**src/rtl/spi_pkg.sv**
```systemverilog
// rtl/spi_pkg.sv - shared types and helpers for the parametrised SPI master
package spi_pkg;

  typedef enum logic [1:0] {
    IDLE  = 2'd0,
    LEAD  = 2'd1,
    XFER  = 2'd2,
    TRAIL = 2'd3
  } spi_state_e;

  // SPI modes encoded as {cpol, cpha}
  localparam logic [1:0] SPI_MODE0 = 2'b00;
  localparam logic [1:0] SPI_MODE1 = 2'b01;
  localparam logic [1:0] SPI_MODE2 = 2'b10;
  localparam logic [1:0] SPI_MODE3 = 2'b11;

  // Width of the chip-select index; never less than one bit
  function automatic int cs_width(input int num_cs);
    return (num_cs > 1) ? $clog2(num_cs) : 1;
  endfunction

endpackage

```
**src/rtl/spi_sclk_gen.sv**
```systemverilog
// rtl/spi_sclk_gen.sv - half-period counter producing sclk toggle strobes
module spi_sclk_gen #(
  parameter int DIV_W = 8
) (
  input  logic             clk,
  input  logic             reset,
  input  logic             en,
  input  logic             edge_en,
  input  logic [DIV_W:0]   half,
  output logic             tick,
  output logic             lead_edge,
  output logic             trail_edge
);

  logic [DIV_W-1:0] cnt_q, cnt_d;
  logic             phase_q, phase_d;

  // Count clk cycles within a half period; phase tracks leading vs trailing
  always_comb begin
    tick       = en && (({1'b0, cnt_q} + (DIV_W+1)'(1)) == half);
    cnt_d      = cnt_q + DIV_W'(1);
    if (!en || tick) begin
      cnt_d = '0;
    end
    phase_d    = phase_q;
    if (!edge_en) begin
      phase_d = 1'b0;
    end else if (tick) begin
      phase_d = ~phase_q;
    end
    lead_edge  = tick && edge_en && !phase_q;
    trail_edge = tick && edge_en && phase_q;
  end

  // Counter and phase registers
  always_ff @(posedge clk or posedge reset) begin
    if (reset) begin
      cnt_q   <= '0;
      phase_q <= 1'b0;
    end else begin
      cnt_q   <= cnt_d;
      phase_q <= phase_d;
    end
  end

endmodule

```
**src/rtl/spi_master_param.sv**
```systemverilog
// rtl/spi_master_param.sv - four-mode SPI master with runtime divider and CS bank
module spi_master_param #(
  parameter int DATA_W    = 8,
  parameter int NUM_CS    = 4,
  parameter int DIV_W     = 8,
  parameter int MSB_FIRST = 1
) (
  input  logic                                 clk,
  input  logic                                 reset,
  input  logic                                 start,
  input  logic [DATA_W-1:0]                    tx_data,
  input  logic                                 cpol,
  input  logic                                 cpha,
  input  logic [DIV_W-1:0]                     clk_div,
  input  logic [spi_pkg::cs_width(NUM_CS)-1:0] cs_sel,
  input  logic                                 miso,
  output logic                                 sclk,
  output logic                                 mosi,
  output logic [NUM_CS-1:0]                    cs_n,
  output logic                                 busy,
  output logic                                 done,
  output logic [DATA_W-1:0]                    rx_data
);

  import spi_pkg::*;

  localparam int            EW        = $clog2(2 * DATA_W);
  localparam logic [EW-1:0] LAST_EDGE = EW'(2 * DATA_W - 1);

  spi_state_e        state_q, state_d;
  logic              sclk_q, sclk_d;
  logic              mosi_q, mosi_d;
  logic [NUM_CS-1:0] cs_n_q, cs_n_d;
  logic              busy_q, busy_d;
  logic              done_q, done_d;
  logic [DATA_W-1:0] rx_data_q, rx_data_d;
  logic [DATA_W-1:0] tx_sh_q, tx_sh_d;
  logic [DATA_W-1:0] rx_sh_q, rx_sh_d;
  logic              cpha_q, cpha_d;
  logic [DIV_W-1:0]  div_q, div_d;
  logic [EW-1:0]     edge_cnt_q, edge_cnt_d;

  logic              tick, lead_edge, trail_edge;
  logic [DIV_W:0]    half;
  logic [DATA_W-1:0] tx_shifted;

  // Bit currently at the head of the transmit word
  function automatic logic head(input logic [DATA_W-1:0] w);
    return (MSB_FIRST != 0) ? w[DATA_W-1] : w[0];
  endfunction

  // Drop the head bit, moving the next one into place
  function automatic logic [DATA_W-1:0] shift_out(input logic [DATA_W-1:0] w);
    return (MSB_FIRST != 0) ? {w[DATA_W-2:0], 1'b0} : {1'b0, w[DATA_W-1:1]};
  endfunction

  // Append a received bit so the word ends up in natural order
  function automatic logic [DATA_W-1:0] shift_in(input logic [DATA_W-1:0] w, input logic b);
    return (MSB_FIRST != 0) ? {w[DATA_W-2:0], b} : {b, w[DATA_W-1:1]};
  endfunction

  assign half       = {1'b0, div_q} + (DIV_W+1)'(1);
  assign tx_shifted = shift_out(tx_sh_q);

  spi_sclk_gen #(.DIV_W(DIV_W)) u_sclk_gen (
    .clk        (clk),
    .reset      (reset),
    .en         (state_q != IDLE),
    .edge_en    (state_q == XFER),
    .half       (half),
    .tick       (tick),
    .lead_edge  (lead_edge),
    .trail_edge (trail_edge)
  );

  // Next-state and datapath: sequencing, shifting and sampling
  always_comb begin
    state_d    = state_q;
    sclk_d     = sclk_q;
    mosi_d     = mosi_q;
    cs_n_d     = cs_n_q;
    busy_d     = busy_q;
    done_d     = 1'b0;
    rx_data_d  = rx_data_q;
    tx_sh_d    = tx_sh_q;
    rx_sh_d    = rx_sh_q;
    cpha_d     = cpha_q;
    div_d      = div_q;
    edge_cnt_d = edge_cnt_q;

    case (state_q)
      IDLE: begin
        sclk_d     = cpol;
        edge_cnt_d = '0;
        if (start) begin
          state_d = LEAD;
          busy_d  = 1'b1;
          cpha_d  = cpha;
          div_d   = clk_div;
          tx_sh_d = tx_data;
          rx_sh_d = '0;
          // An out-of-range cs_sel matches no bit, so every select stays high
          for (int i = 0; i < NUM_CS; i++) begin
            cs_n_d[i] = (int'(cs_sel) != i);
          end
          if (!cpha) begin
            mosi_d = head(tx_data);
          end
        end
      end

      LEAD: begin
        if (tick) begin
          state_d = XFER;
        end
      end

      XFER: begin
        if (lead_edge || trail_edge) begin
          sclk_d     = ~sclk_q;
          edge_cnt_d = edge_cnt_q + EW'(1);
        end
        if (cpha_q ? trail_edge : lead_edge) begin
          rx_sh_d = shift_in(rx_sh_q, miso);
        end
        if (!cpha_q && trail_edge && (edge_cnt_q != LAST_EDGE)) begin
          tx_sh_d = tx_shifted;
          mosi_d  = head(tx_shifted);
        end
        if (cpha_q && lead_edge) begin
          mosi_d  = head(tx_sh_q);
          tx_sh_d = tx_shifted;
        end
        if (tick && (edge_cnt_q == LAST_EDGE)) begin
          state_d = TRAIL;
        end
      end

      TRAIL: begin
        if (tick) begin
          state_d   = IDLE;
          busy_d    = 1'b0;
          done_d    = 1'b1;
          cs_n_d    = '1;
          rx_data_d = rx_sh_q;
        end
      end

      default: state_d = IDLE;
    endcase
  end

  // State and datapath registers
  always_ff @(posedge clk or posedge reset) begin
    if (reset) begin
      state_q    <= IDLE;
      sclk_q     <= 1'b0;
      mosi_q     <= 1'b0;
      cs_n_q     <= '1;
      busy_q     <= 1'b0;
      done_q     <= 1'b0;
      rx_data_q  <= '0;
      tx_sh_q    <= '0;
      rx_sh_q    <= '0;
      cpha_q     <= 1'b0;
      div_q      <= '0;
      edge_cnt_q <= '0;
    end else begin
      state_q    <= state_d;
      sclk_q     <= sclk_d;
      mosi_q     <= mosi_d;
      cs_n_q     <= cs_n_d;
      busy_q     <= busy_d;
      done_q     <= done_d;
      rx_data_q  <= rx_data_d;
      tx_sh_q    <= tx_sh_d;
      rx_sh_q    <= rx_sh_d;
      cpha_q     <= cpha_d;
      div_q      <= div_d;
      edge_cnt_q <= edge_cnt_d;
    end
  end

  assign sclk    = sclk_q;
  assign mosi    = mosi_q;
  assign cs_n    = cs_n_q;
  assign busy    = busy_q;
  assign done    = done_q;
  assign rx_data = rx_data_q;

endmodule

```
**config.mk**
```make
export PLATFORM = ihp-sg13g2
export DESIGN_NAME = spi_master_param
export DESIGN_NICKNAME = d
export VERILOG_FILES = /design/src/rtl/spi_pkg.sv /design/src/rtl/spi_sclk_gen.sv /design/src/rtl/spi_master_param.sv
export SDC_FILE = /design/constraint.sdc
export NUM_CORES = 1
export LEC_CHECK = 0
export BUFFER_PORTS_ARGS = -buffer_cell sg13g2_buf_2
export CORE_MARGIN = 18
export CORE_UTILIZATION = 55
export CTS_BUF_LIST = sg13g2_buf_8
export CTS_CLUSTER_SIZE = 7
export DETAILED_ROUTE_END_ITERATION = 8
export GPL_ROUTABILITY_DRIVEN = 0
export PLACE_DENSITY = 0.9
export SKIP_CTS_REPAIR_TIMING = 1
export SYNTH_ARGS = -nofsm -noshare
export SYNTH_HDL_FRONTEND = slang
export SYNTH_HIERARCHICAL = 1
export SYNTH_SLANG_ARGS = --single-unit
```
**constraint.sdc**
```tcl
create_clock -name clk -period 3.4 [get_ports clk]
set_clock_uncertainty 0.2 [all_clocks]
set_input_delay 0.17 -clock clk [delete_from_list [all_inputs] [get_ports clk]]
set_output_delay 0.17 -clock clk [all_outputs]
set_load 0.005 [all_outputs]
```
==> results summary, run 1 <==
The repair_antennas step left the layout with diodes totalling 0. The length of routed wiring on Metal2 came out at 5210 um. Setup repair after global routing left no endpoint under its margin. The share of the synthesized area in compound gates (AO/OA/AOI/OAI) is 0.07826. The worst-case IR drop observed on VDD is 0.003384 V.

By area the synthesized netlist is led by dfrbpq_1 51%, mux2_1 11%, o21ai_1 4.7%. The max-fanout violation count is 0. The critical path is of the flip-flop to flip-flop type. The cell with the largest stage delay on the worst path is o21ai_1. The worst-case reg-to-reg path depth is 13. For this design the ratio of total power to cell area is 377.9 nW/um^2. The standard-cell row count is 25.

The max-slew violation count is 0. The total Metal4 wirelength after detailed routing came out at 270 um. The die span in x came out at 134.9 um. For this run, the slowest stage of the critical path takes 430 ps. The final clock period utilization by the worst path is 0.8313. The highest metal layer carrying signal wires in the routed design is Metal4. The residual DRC count is 0. The clock net in this run drives a total of 56 sinks. The total buffers and inverters traversed by the critical path came out at 0. Buffers inserted during clock tree synthesis total 9. The number of fill cells is 438. The number of cells in the finished layout apart from fillers is 363.

The number of nets still failing antenna checks after routing came out at 0. The number of top-level design ports came out at 40. The mapped netlist covers 5378 um^2. The floorplan step set the die height to 134.9 um. The cell that appears most often on the critical path is mux2_1. The initial antenna violation count came out at 0. The area of combinational cells with multiple inputs is 2253 um^2. The simple-gate share of the synthesized area is 0.1808. For the worst setup path, the data required time is 3250 ps.

The via density per instance is 6.333. The cell depth of the worst min-delay path is 2. The startpoint of the tightest hold check path is clk_div[0]. The CTS clock-pin slew for the worst setup and hold paths came out at 30 ps.

The slack of the worst reg-to-reg path is 570 ps. The flow ran to the end, and the final reports show no timing, DRC or antenna violations. Broken down by cell family, the worst path's largest delay share belongs to simple AND/OR/NAND/NOR gates. The upper clock frequency limit came out at 353.8 MHz.

Across every metal layer, demand over resource in global routing totals 0.06971. The net count after synthesis is 320. The reg-to-reg critical path endpoint is tx_sh_q[0].

The number of global-route vias before repair came out at 2268. After synthesis, the share of cell area in mux cells is 0.1113. The worst endpoint data arrival time came out at 2680 ps.

The startpoint identified for the worst register-to-register timing path is div_q[1]. The area added between synthesis and finish is 12.58%. The mean area per synthesized cell came out at 18.17 um^2. The sequential element share of the synthesized area came out at 0.5101. Across the whole layout, storage elements account for 2743 um^2. STA classifies the critical path endpoint as a flip-flop. The path with the worst hold slack has its endpoint at div_q[0]. After detailed routing, the average wire length per cell comes to 24.42 um.

The synthesis warning total is 4. The final route contains 2299 vias. For the pin with the worst max-slew slack, the measured transition is 512.8 ps. The length of routed Metal3 wiring came out at 3385 um. The detailed placer's ending HPWL came out at 6930 um.

The number of optimization iterations in the first detailed-route pass came out at 5. The maximum fanout along the worst path came out at 8. After layout, the minimum clock period comes to 2826 ps. The clock latency on the worst-skew pair is 170 ps. The worst slew slack as a fraction of its limit came out at 0.7955. The fraction of layout instances using a drive strength above 1 came out at 0.1377. The final count of hold timing violations came out at 0.

In this run the number of H-tree levels came out at 3. The post-synthesis cell type count came out at 30. The number of violations reported at the end of detailed-routing iteration 0 is 183.

The total detailed-routing wirelength is 8866 um. In the synthesized netlist, the number of instances is 296. The xor and xnor fraction of the mapped netlist area came out at 0.04858.

The fraction of post-synthesis cell area in the top cell type by area is 0.5101. The root buffer selected by CTS is buf_8. The biggest area consumer among synthesized cells is dfrbpq_1. The class of the tightest hold or removal check is input pin to flip-flop.

The final-layout setup total negative slack is 0 ps. TritonCTS built the clock tree. The total placed cells including tap cells came out at 343. The design received a total of 0 well taps at floorplan. The initial core utilization is 0.5783. The total die area came out at 18190 um^2. The largest net degree at the start of global routing came out at 9.

The maximum clock path buffer count came out at 2. The critical path goes through nand4_1 > nor2_1 > nand3_1 > xnor2_1 > xor2_1 > mux2_1 > mux2_1 > and4_1 > and3_1 > nand2_1 > a21oi_1 > o21ai_1 > mux2_1. Setup violations remaining at the end of the flow were counted as 0. The total of buffers placed on input and output ports came out at 39. In this run the standard cell core region covers 9299 um^2.

The number of synthesized register bits came out at 56. The analysis attributes to cell leakage a power of 244.4 nW. STA classifies the critical path startpoint as a flip-flop. The number of nets in the layout is 389. The first global-routing pass estimated 14360 um of wire. The total overflow left after global routing is 0.

By area, the combinational part of the netlist is dominated by simple AND/OR/NAND/NOR gates. The tool flagged a number of max-cap violations equal to 0.
==> cell type report <==
class	instances	area share
Inverter	32	0.02877
Clock buffer	9	0.03506
Timing Repair Buffer	69	0.1109
Multi-Input combinational cell	197	0.3722
Sequential cell	56	0.4531
==> kinds of logic after synthesis <==
kind of cell,Yosys count
buffers and inverters,43
flip-flops,56
multiplexers,33
XOR/XNOR,18
AND/OR/NAND/NOR,103
AO/OA/AOI/OAI,43
==> Yosys cell counts <==
| cell | count |
|---|---|
| dfrbpq_1 | 56 |
| mux2_1 | 33 |
| inv_1 | 32 |
| o21ai_1 | 28 |
| nand3_1 | 22 |
| nand2_1 | 21 |
| nor3_1 | 12 |
| xnor2_1 | 11 |
| nor2_1 | 8 |
| and3_1 | 7 |
| nand4_1 | 7 |
| xor2_1 | 7 |
| a21o_1 | 6 |
| a21oi_1 | 6 |
| nand2b_1 | 6 |
| nor2b_1 | 5 |
| buf_8 | 4 |
| or3_1 | 4 |
| and4_1 | 3 |
| buf_4 | 3 |
| or2_1 | 3 |
| a22oi_1 | 2 |
| buf_1 | 2 |
| nand3b_1 | 2 |
| a221oi_1 | 1 |
| and2_1 | 1 |
| buf_16 | 1 |
| buf_2 | 1 |
| nand2_2 | 1 |
| nor4_2 | 1 |
==> layer usage <==
metal   vias up  global-route usage
Metal2     1034              0.1964
Metal5        -                   0
Metal4        0           0.0005210
Metal1     1192                   -
Metal3       73             0.09446
==> layout by cell type (no fill, tap or decap), types with 7 or more instances in the layout <==
cell,Yosys,routed
mux2_1,33,33
buf_1,2,19
inv_1,32,32
buf_8,4,9
xnor2_1,11,11
o21ai_1,28,28
dfrbpq_1,56,56
nand3_1,22,22
dlygate4sd3_1,0,11
nand2_1,21,21
buf_2,1,39
nand4_1,7,7
and3_1,7,7
nor3_1,12,12
xor2_1,7,7
nor2_1,8,8
==> how the worst max path moves through the flow <==
stage	from	endpoint	slack [ps]	cells after the start
detailed placement	div_q[3]	tx_sh_q[0]	630	13
finish	div_q[1]	tx_sh_q[0]	570	13
floorplan	div_q[2]	tx_sh_q[6]	1030	15
global placement	div_q[2]	tx_sh_q[1]	750	13
CTS	div_q[3]	tx_sh_q[4]	610	13
global route	div_q[1]	tx_sh_q[2]	320	13
==> per-stage QoR <==
step                      utilization  area, um^2  hold WS (ps)  setup WS [ps]  total power [mW]
after detailed placement       0.6090        5663         82.48          627.4             1.937
after global routing           0.6511        6055         9.511          319.8             2.405
final                          0.6511        6055         15.61          573.6             2.288
after CTS                      0.6318        5875        -28.22          610.6             2.279
after global placement         0.6090        5663         73.65          746.8             1.898
after floorplan                     -        5378         65.98           1033             1.777
==> report_power, final <==
group          switching (mW)  internal, mW  total, mW
clock                   0.146         0.195      0.341
combinational           0.273         0.299      0.572
sequential              0.139          1.24       1.38
total                   0.558          1.73       2.29
==> flip-flops by register name, summed over array words and instances (netlist names) <==
register            flops
sclk                    1
state_q                 2
done                    1
div_q                   8
rx_sh_q                 8
u_sclk_gen/cnt_q        8
edge_cnt_q              4
tx_sh_q                 8
mosi                    1
busy                    1
cs_n                    4
u_sclk_gen/phase_q      1
rx_data                 8
cpha_q                  1
No activity file was read; power rests on OpenSTA's default activity.
==> inputs of run 2 (changes only) <==
--- a/config.mk
+++ b/config.mk
@@ -5,6 +5,7 @@
 export SDC_FILE = /design/constraint.sdc
 export NUM_CORES = 1
 export LEC_CHECK = 0
+export ABC_AREA = 1
 export BUFFER_PORTS_ARGS = -buffer_cell sg13g2_buf_2
 export CORE_MARGIN = 18
 export CORE_UTILIZATION = 55
==> constraint.sdc (replaced) <==
create_clock -name clk -period 2.84 [get_ports clk]
set_clock_uncertainty 0.2 [all_clocks]
set_input_delay 0.142 -clock clk [delete_from_list [all_inputs] [get_ports clk]]
set_output_delay 0.142 -clock clk [all_outputs]
set_load 0.005 [all_outputs]
==> run 2 against run 1 <==
  * Final cell count increased by 16%
  * Via count is 7.5% higher
  * Critical path depth increased by 4
  * Power rose by 14%
  * Design area rose by 1.3%
  * Non-clock buffer count grew 3
  * Largest power group unchanged
==> results summary, run 2 <==
The first global-routing pass estimated 14210 um of wire. The reg-to-reg critical path endpoint is cs_n[2]. The placeable core region came out at 9208 um^2.

The average instance in the mapped netlist occupies 15.18 um^2. The total detailed-routing wirelength came out at 9093 um. For flop-to-flop paths, the worst setup slack is 300 ps. The CTS clock-pin slew for the worst setup and hold paths is 30 ps. The die span in x is 133.9 um. Setup repair after global routing left no endpoint under its margin.

The combined global-route utilization of all metal layers came out at 0.06930. The count of clock tree sinks is 56. When the netlist entered floorplanning its net count stood at 371.

The final clock period utilization by the worst path came out at 0.8945. The number of optimization iterations in the first detailed-route pass is 4. The area of combinational cells with multiple inputs is 2157 um^2. The number of top-level design ports is 40. The total of buffers placed on input and output ports came out at 39.

Counting along the longest clock path gives a buffer depth of 2. The number of maximum-capacitance constraint violations came out at 0. The number of nets in the layout is 448.

STA classifies the critical path endpoint as a flip-flop. Entering global routing, the biggest net connects 9 pins. The transition time at the pin with the least slew margin is 299.6 ps.

The later pin in the worst-skew pair is clocked with a latency of 170 ps. The maximum vdd ir drop is 0.003688 V. The sequential cells in the finished layout cover a total of 2743 um^2. The worst setup path startpoint is div_q[1]. The worst hold slack came out at 21.50 ps. The final count of hold timing violations came out at 0.

The residual DRC count came out at 0. The area added between synthesis and finish is 16.43%. CTS built an H-tree with a depth of 3. The commonest register cell after synthesis is dfrbpq_1. The total die area is 17920 um^2. The synthesis warning total is 4. The number of antenna diodes in the final layout is 0.

Counting flops and latches in the post-synthesis netlist gives 56. In the layout the commonest cells are 75 x nand2_1, 56 x dfrbpq_1, 45 x inv_1, 42 x o21ai_1, 40 x buf_2. The standard-cell row count came out at 25. STA puts the critical path data required time at 2680 ps. The critical path launch point type is a flip-flop. The TritonCTS clock tree is built. The fraction of post-synthesis cell area in the top cell type by area is 0.5207. The routed layout has 2471 vias. For this run, the top clock speed supported by timing is 393.6 MHz. The total clock buffers created by CTS is 9.

Data on the critical path arrives at its endpoint at 2380 ps. In this run the worst path has a maximum fanout of 8. The class of the tightest hold or removal check is input pin to flip-flop. The commonest cells after synthesis are 75 x nand2_1, 56 x dfrbpq_1, 45 x inv_1. The biggest area consumer among synthesized cells is dfrbpq_1. Dividing the detail-routed wire length by the instance count gives 21.55 um. The run finished with clean final reports.

The final-layout setup total negative slack came out at 0 ps. The total placed cells including tap cells is 397. The placed cell area came out at 5659 um^2. In the routed layout, each cell is associated on average with a via count of 5.855. The number of standard cells after synthesis is 347.

The source of the worst register-to-register timing path is div_q[1]. For this run the aggregate overflow at the end of global routing stands at 0. The cell area power density is 425.2 nW/um^2. The number of fill cells came out at 445. Leaving out fill and tap cells, the most frequent cell in the layout is nand2_1. After routing the design area is 6134 um^2. The worst-case reg-to-reg path depth came out at 17. Measured on the finished design, the core utilization comes to 0.6662. The worst pin sits at a relative slew slack of 0.8805. The most common cell in the synthesized netlist is nand2_1. For this run, the number of standard cells in the final layout without fillers is 422. The static leakage is 231.7 nW. The count of endpoints failing setup in the final report came out at 0.

CTS placed an instance of buf_8 at the clock tree root. The number of violations reported at the end of detailed-routing iteration 0 is 114. The max-fanout violation count came out at 0. The worst setup path is of the flip-flop to flip-flop kind. The critical path ends at cs_n[2]. The max-slew violation count came to 0.

The count of inserted tapcells is 0. Summed over all nets, the half-perimeter wirelength after detailed placement is 6967 um. Counting distinct cell types in the post-synthesis netlist gives 27.

From bottom edge to top edge, the die measures 133.9 um. The number of global-route vias before repair came out at 2397. The initial core utilization came out at 0.5722. The sequential element share of the synthesized area came out at 0.5207. The initial antenna violation count is 0. The number of nets still failing antenna checks after routing came out at 0.

The time the worst path needs with I/O delays and setup is 2540 ps. After synthesis, the cell types taking the most area are dfrbpq_1 52%, nand2_1 10%, o21ai_1 7.2%. The cell area after synthesis is 5269 um^2. Of the cells placed in the final design, the portion with a size suffix greater than 1 is 0.1611.
## run 2: changes by cell type after synthesis, sizes merged, moves of 6 or more
cell   before  now
and3        7    1
nand2      22   81
inv        32   50
mux2       33    6
o21ai      28   42
nor3       12    4
nor2        8   31
## run 2: cell families (layout without fill, tap and decap cells)
logic type                after synthesis  after routing  share of synthesized area
AOI/OAI and AO/OA                      53             53                    0.09298
xor gates and xnor gates               18             18                    0.04959
buffers and inverters                  56            131                    0.06990
and+or+nand+nor                       158            158                     0.2462
DFF                                    56             56                     0.5207
muxes                                   6              6                    0.02066
## run 2: worst min-delay path by stage
stage,startpoint,endpoint,slack [ps],cells past startpoint
finish,tx_data[4],tx_sh_q[4],20,5
global route,tx_data[4],tx_sh_q[4],10,5
CTS,clk_div[0],div_q[0],-70,3
detailed placement,mosi,mosi,80,2
global placement,rx_sh_q[4],rx_sh_q[4],80,2
floorplan,clk_div[0],div_q[0],40,2
## run 2: layout make-up
class / count / share of cell area
flip-flops and latches: 56 / 0.4472
repair buffers: 72 / 0.1207
multi-input cells: 235 / 0.3517
clock buffers: 9 / 0.03461
inverters: 50 / 0.04584
## run 2: stage by stage
| stage | worst slack (ps) | power [mW] |
|---|---|---|
| after global placement | 522.5 | 2.127 |
| final | 299.5 | 2.608 |
| after floorplan | 760.2 | 2.008 |
| after detailed placement | 317.5 | 2.175 |
| after CTS | 315.4 | 2.587 |
| after global routing | 50.16 | 2.752 |
## run 2: worst max-delay path, stage by stage (launching register included)
cell      delay (ps)
dfrbpq_1         210
nand2_1           90
nor2_1           140
nand2_2          100
nor2_2           100
nand3_1          150
nor2b_1          140
inv_1             70
nand3_1           50
nand2_1           60
nor2_1            70
nand3_1          190
inv_1            100
nand3_1          280
nand2_2          100
buf_1            170
nand4_1          140
o21ai_1           60
## run 2: where the power goes
part           internal [mW]  switching [mW]  total (mW)
combinational          0.310           0.408       0.719
clock                  0.233           0.175       0.408
sequential              1.37           0.111        1.48
## run 2: routing by layer
| layer | share of wire | wire [um] | global-route usage | vias to the layer above |
|---|---|---|---|---|
| Metal1 | - | - | - | 1300 |
| Metal2 | 0.60 | 5431 | 0.1992 | 1105 |
| Metal5 | 0.00066 | 6 | 0 | - |
| Metal3 | 0.36 | 3269 | 0.09131 | 64 |
| Metal4 | 0.042 | 386 | 0.0005291 | 2 |
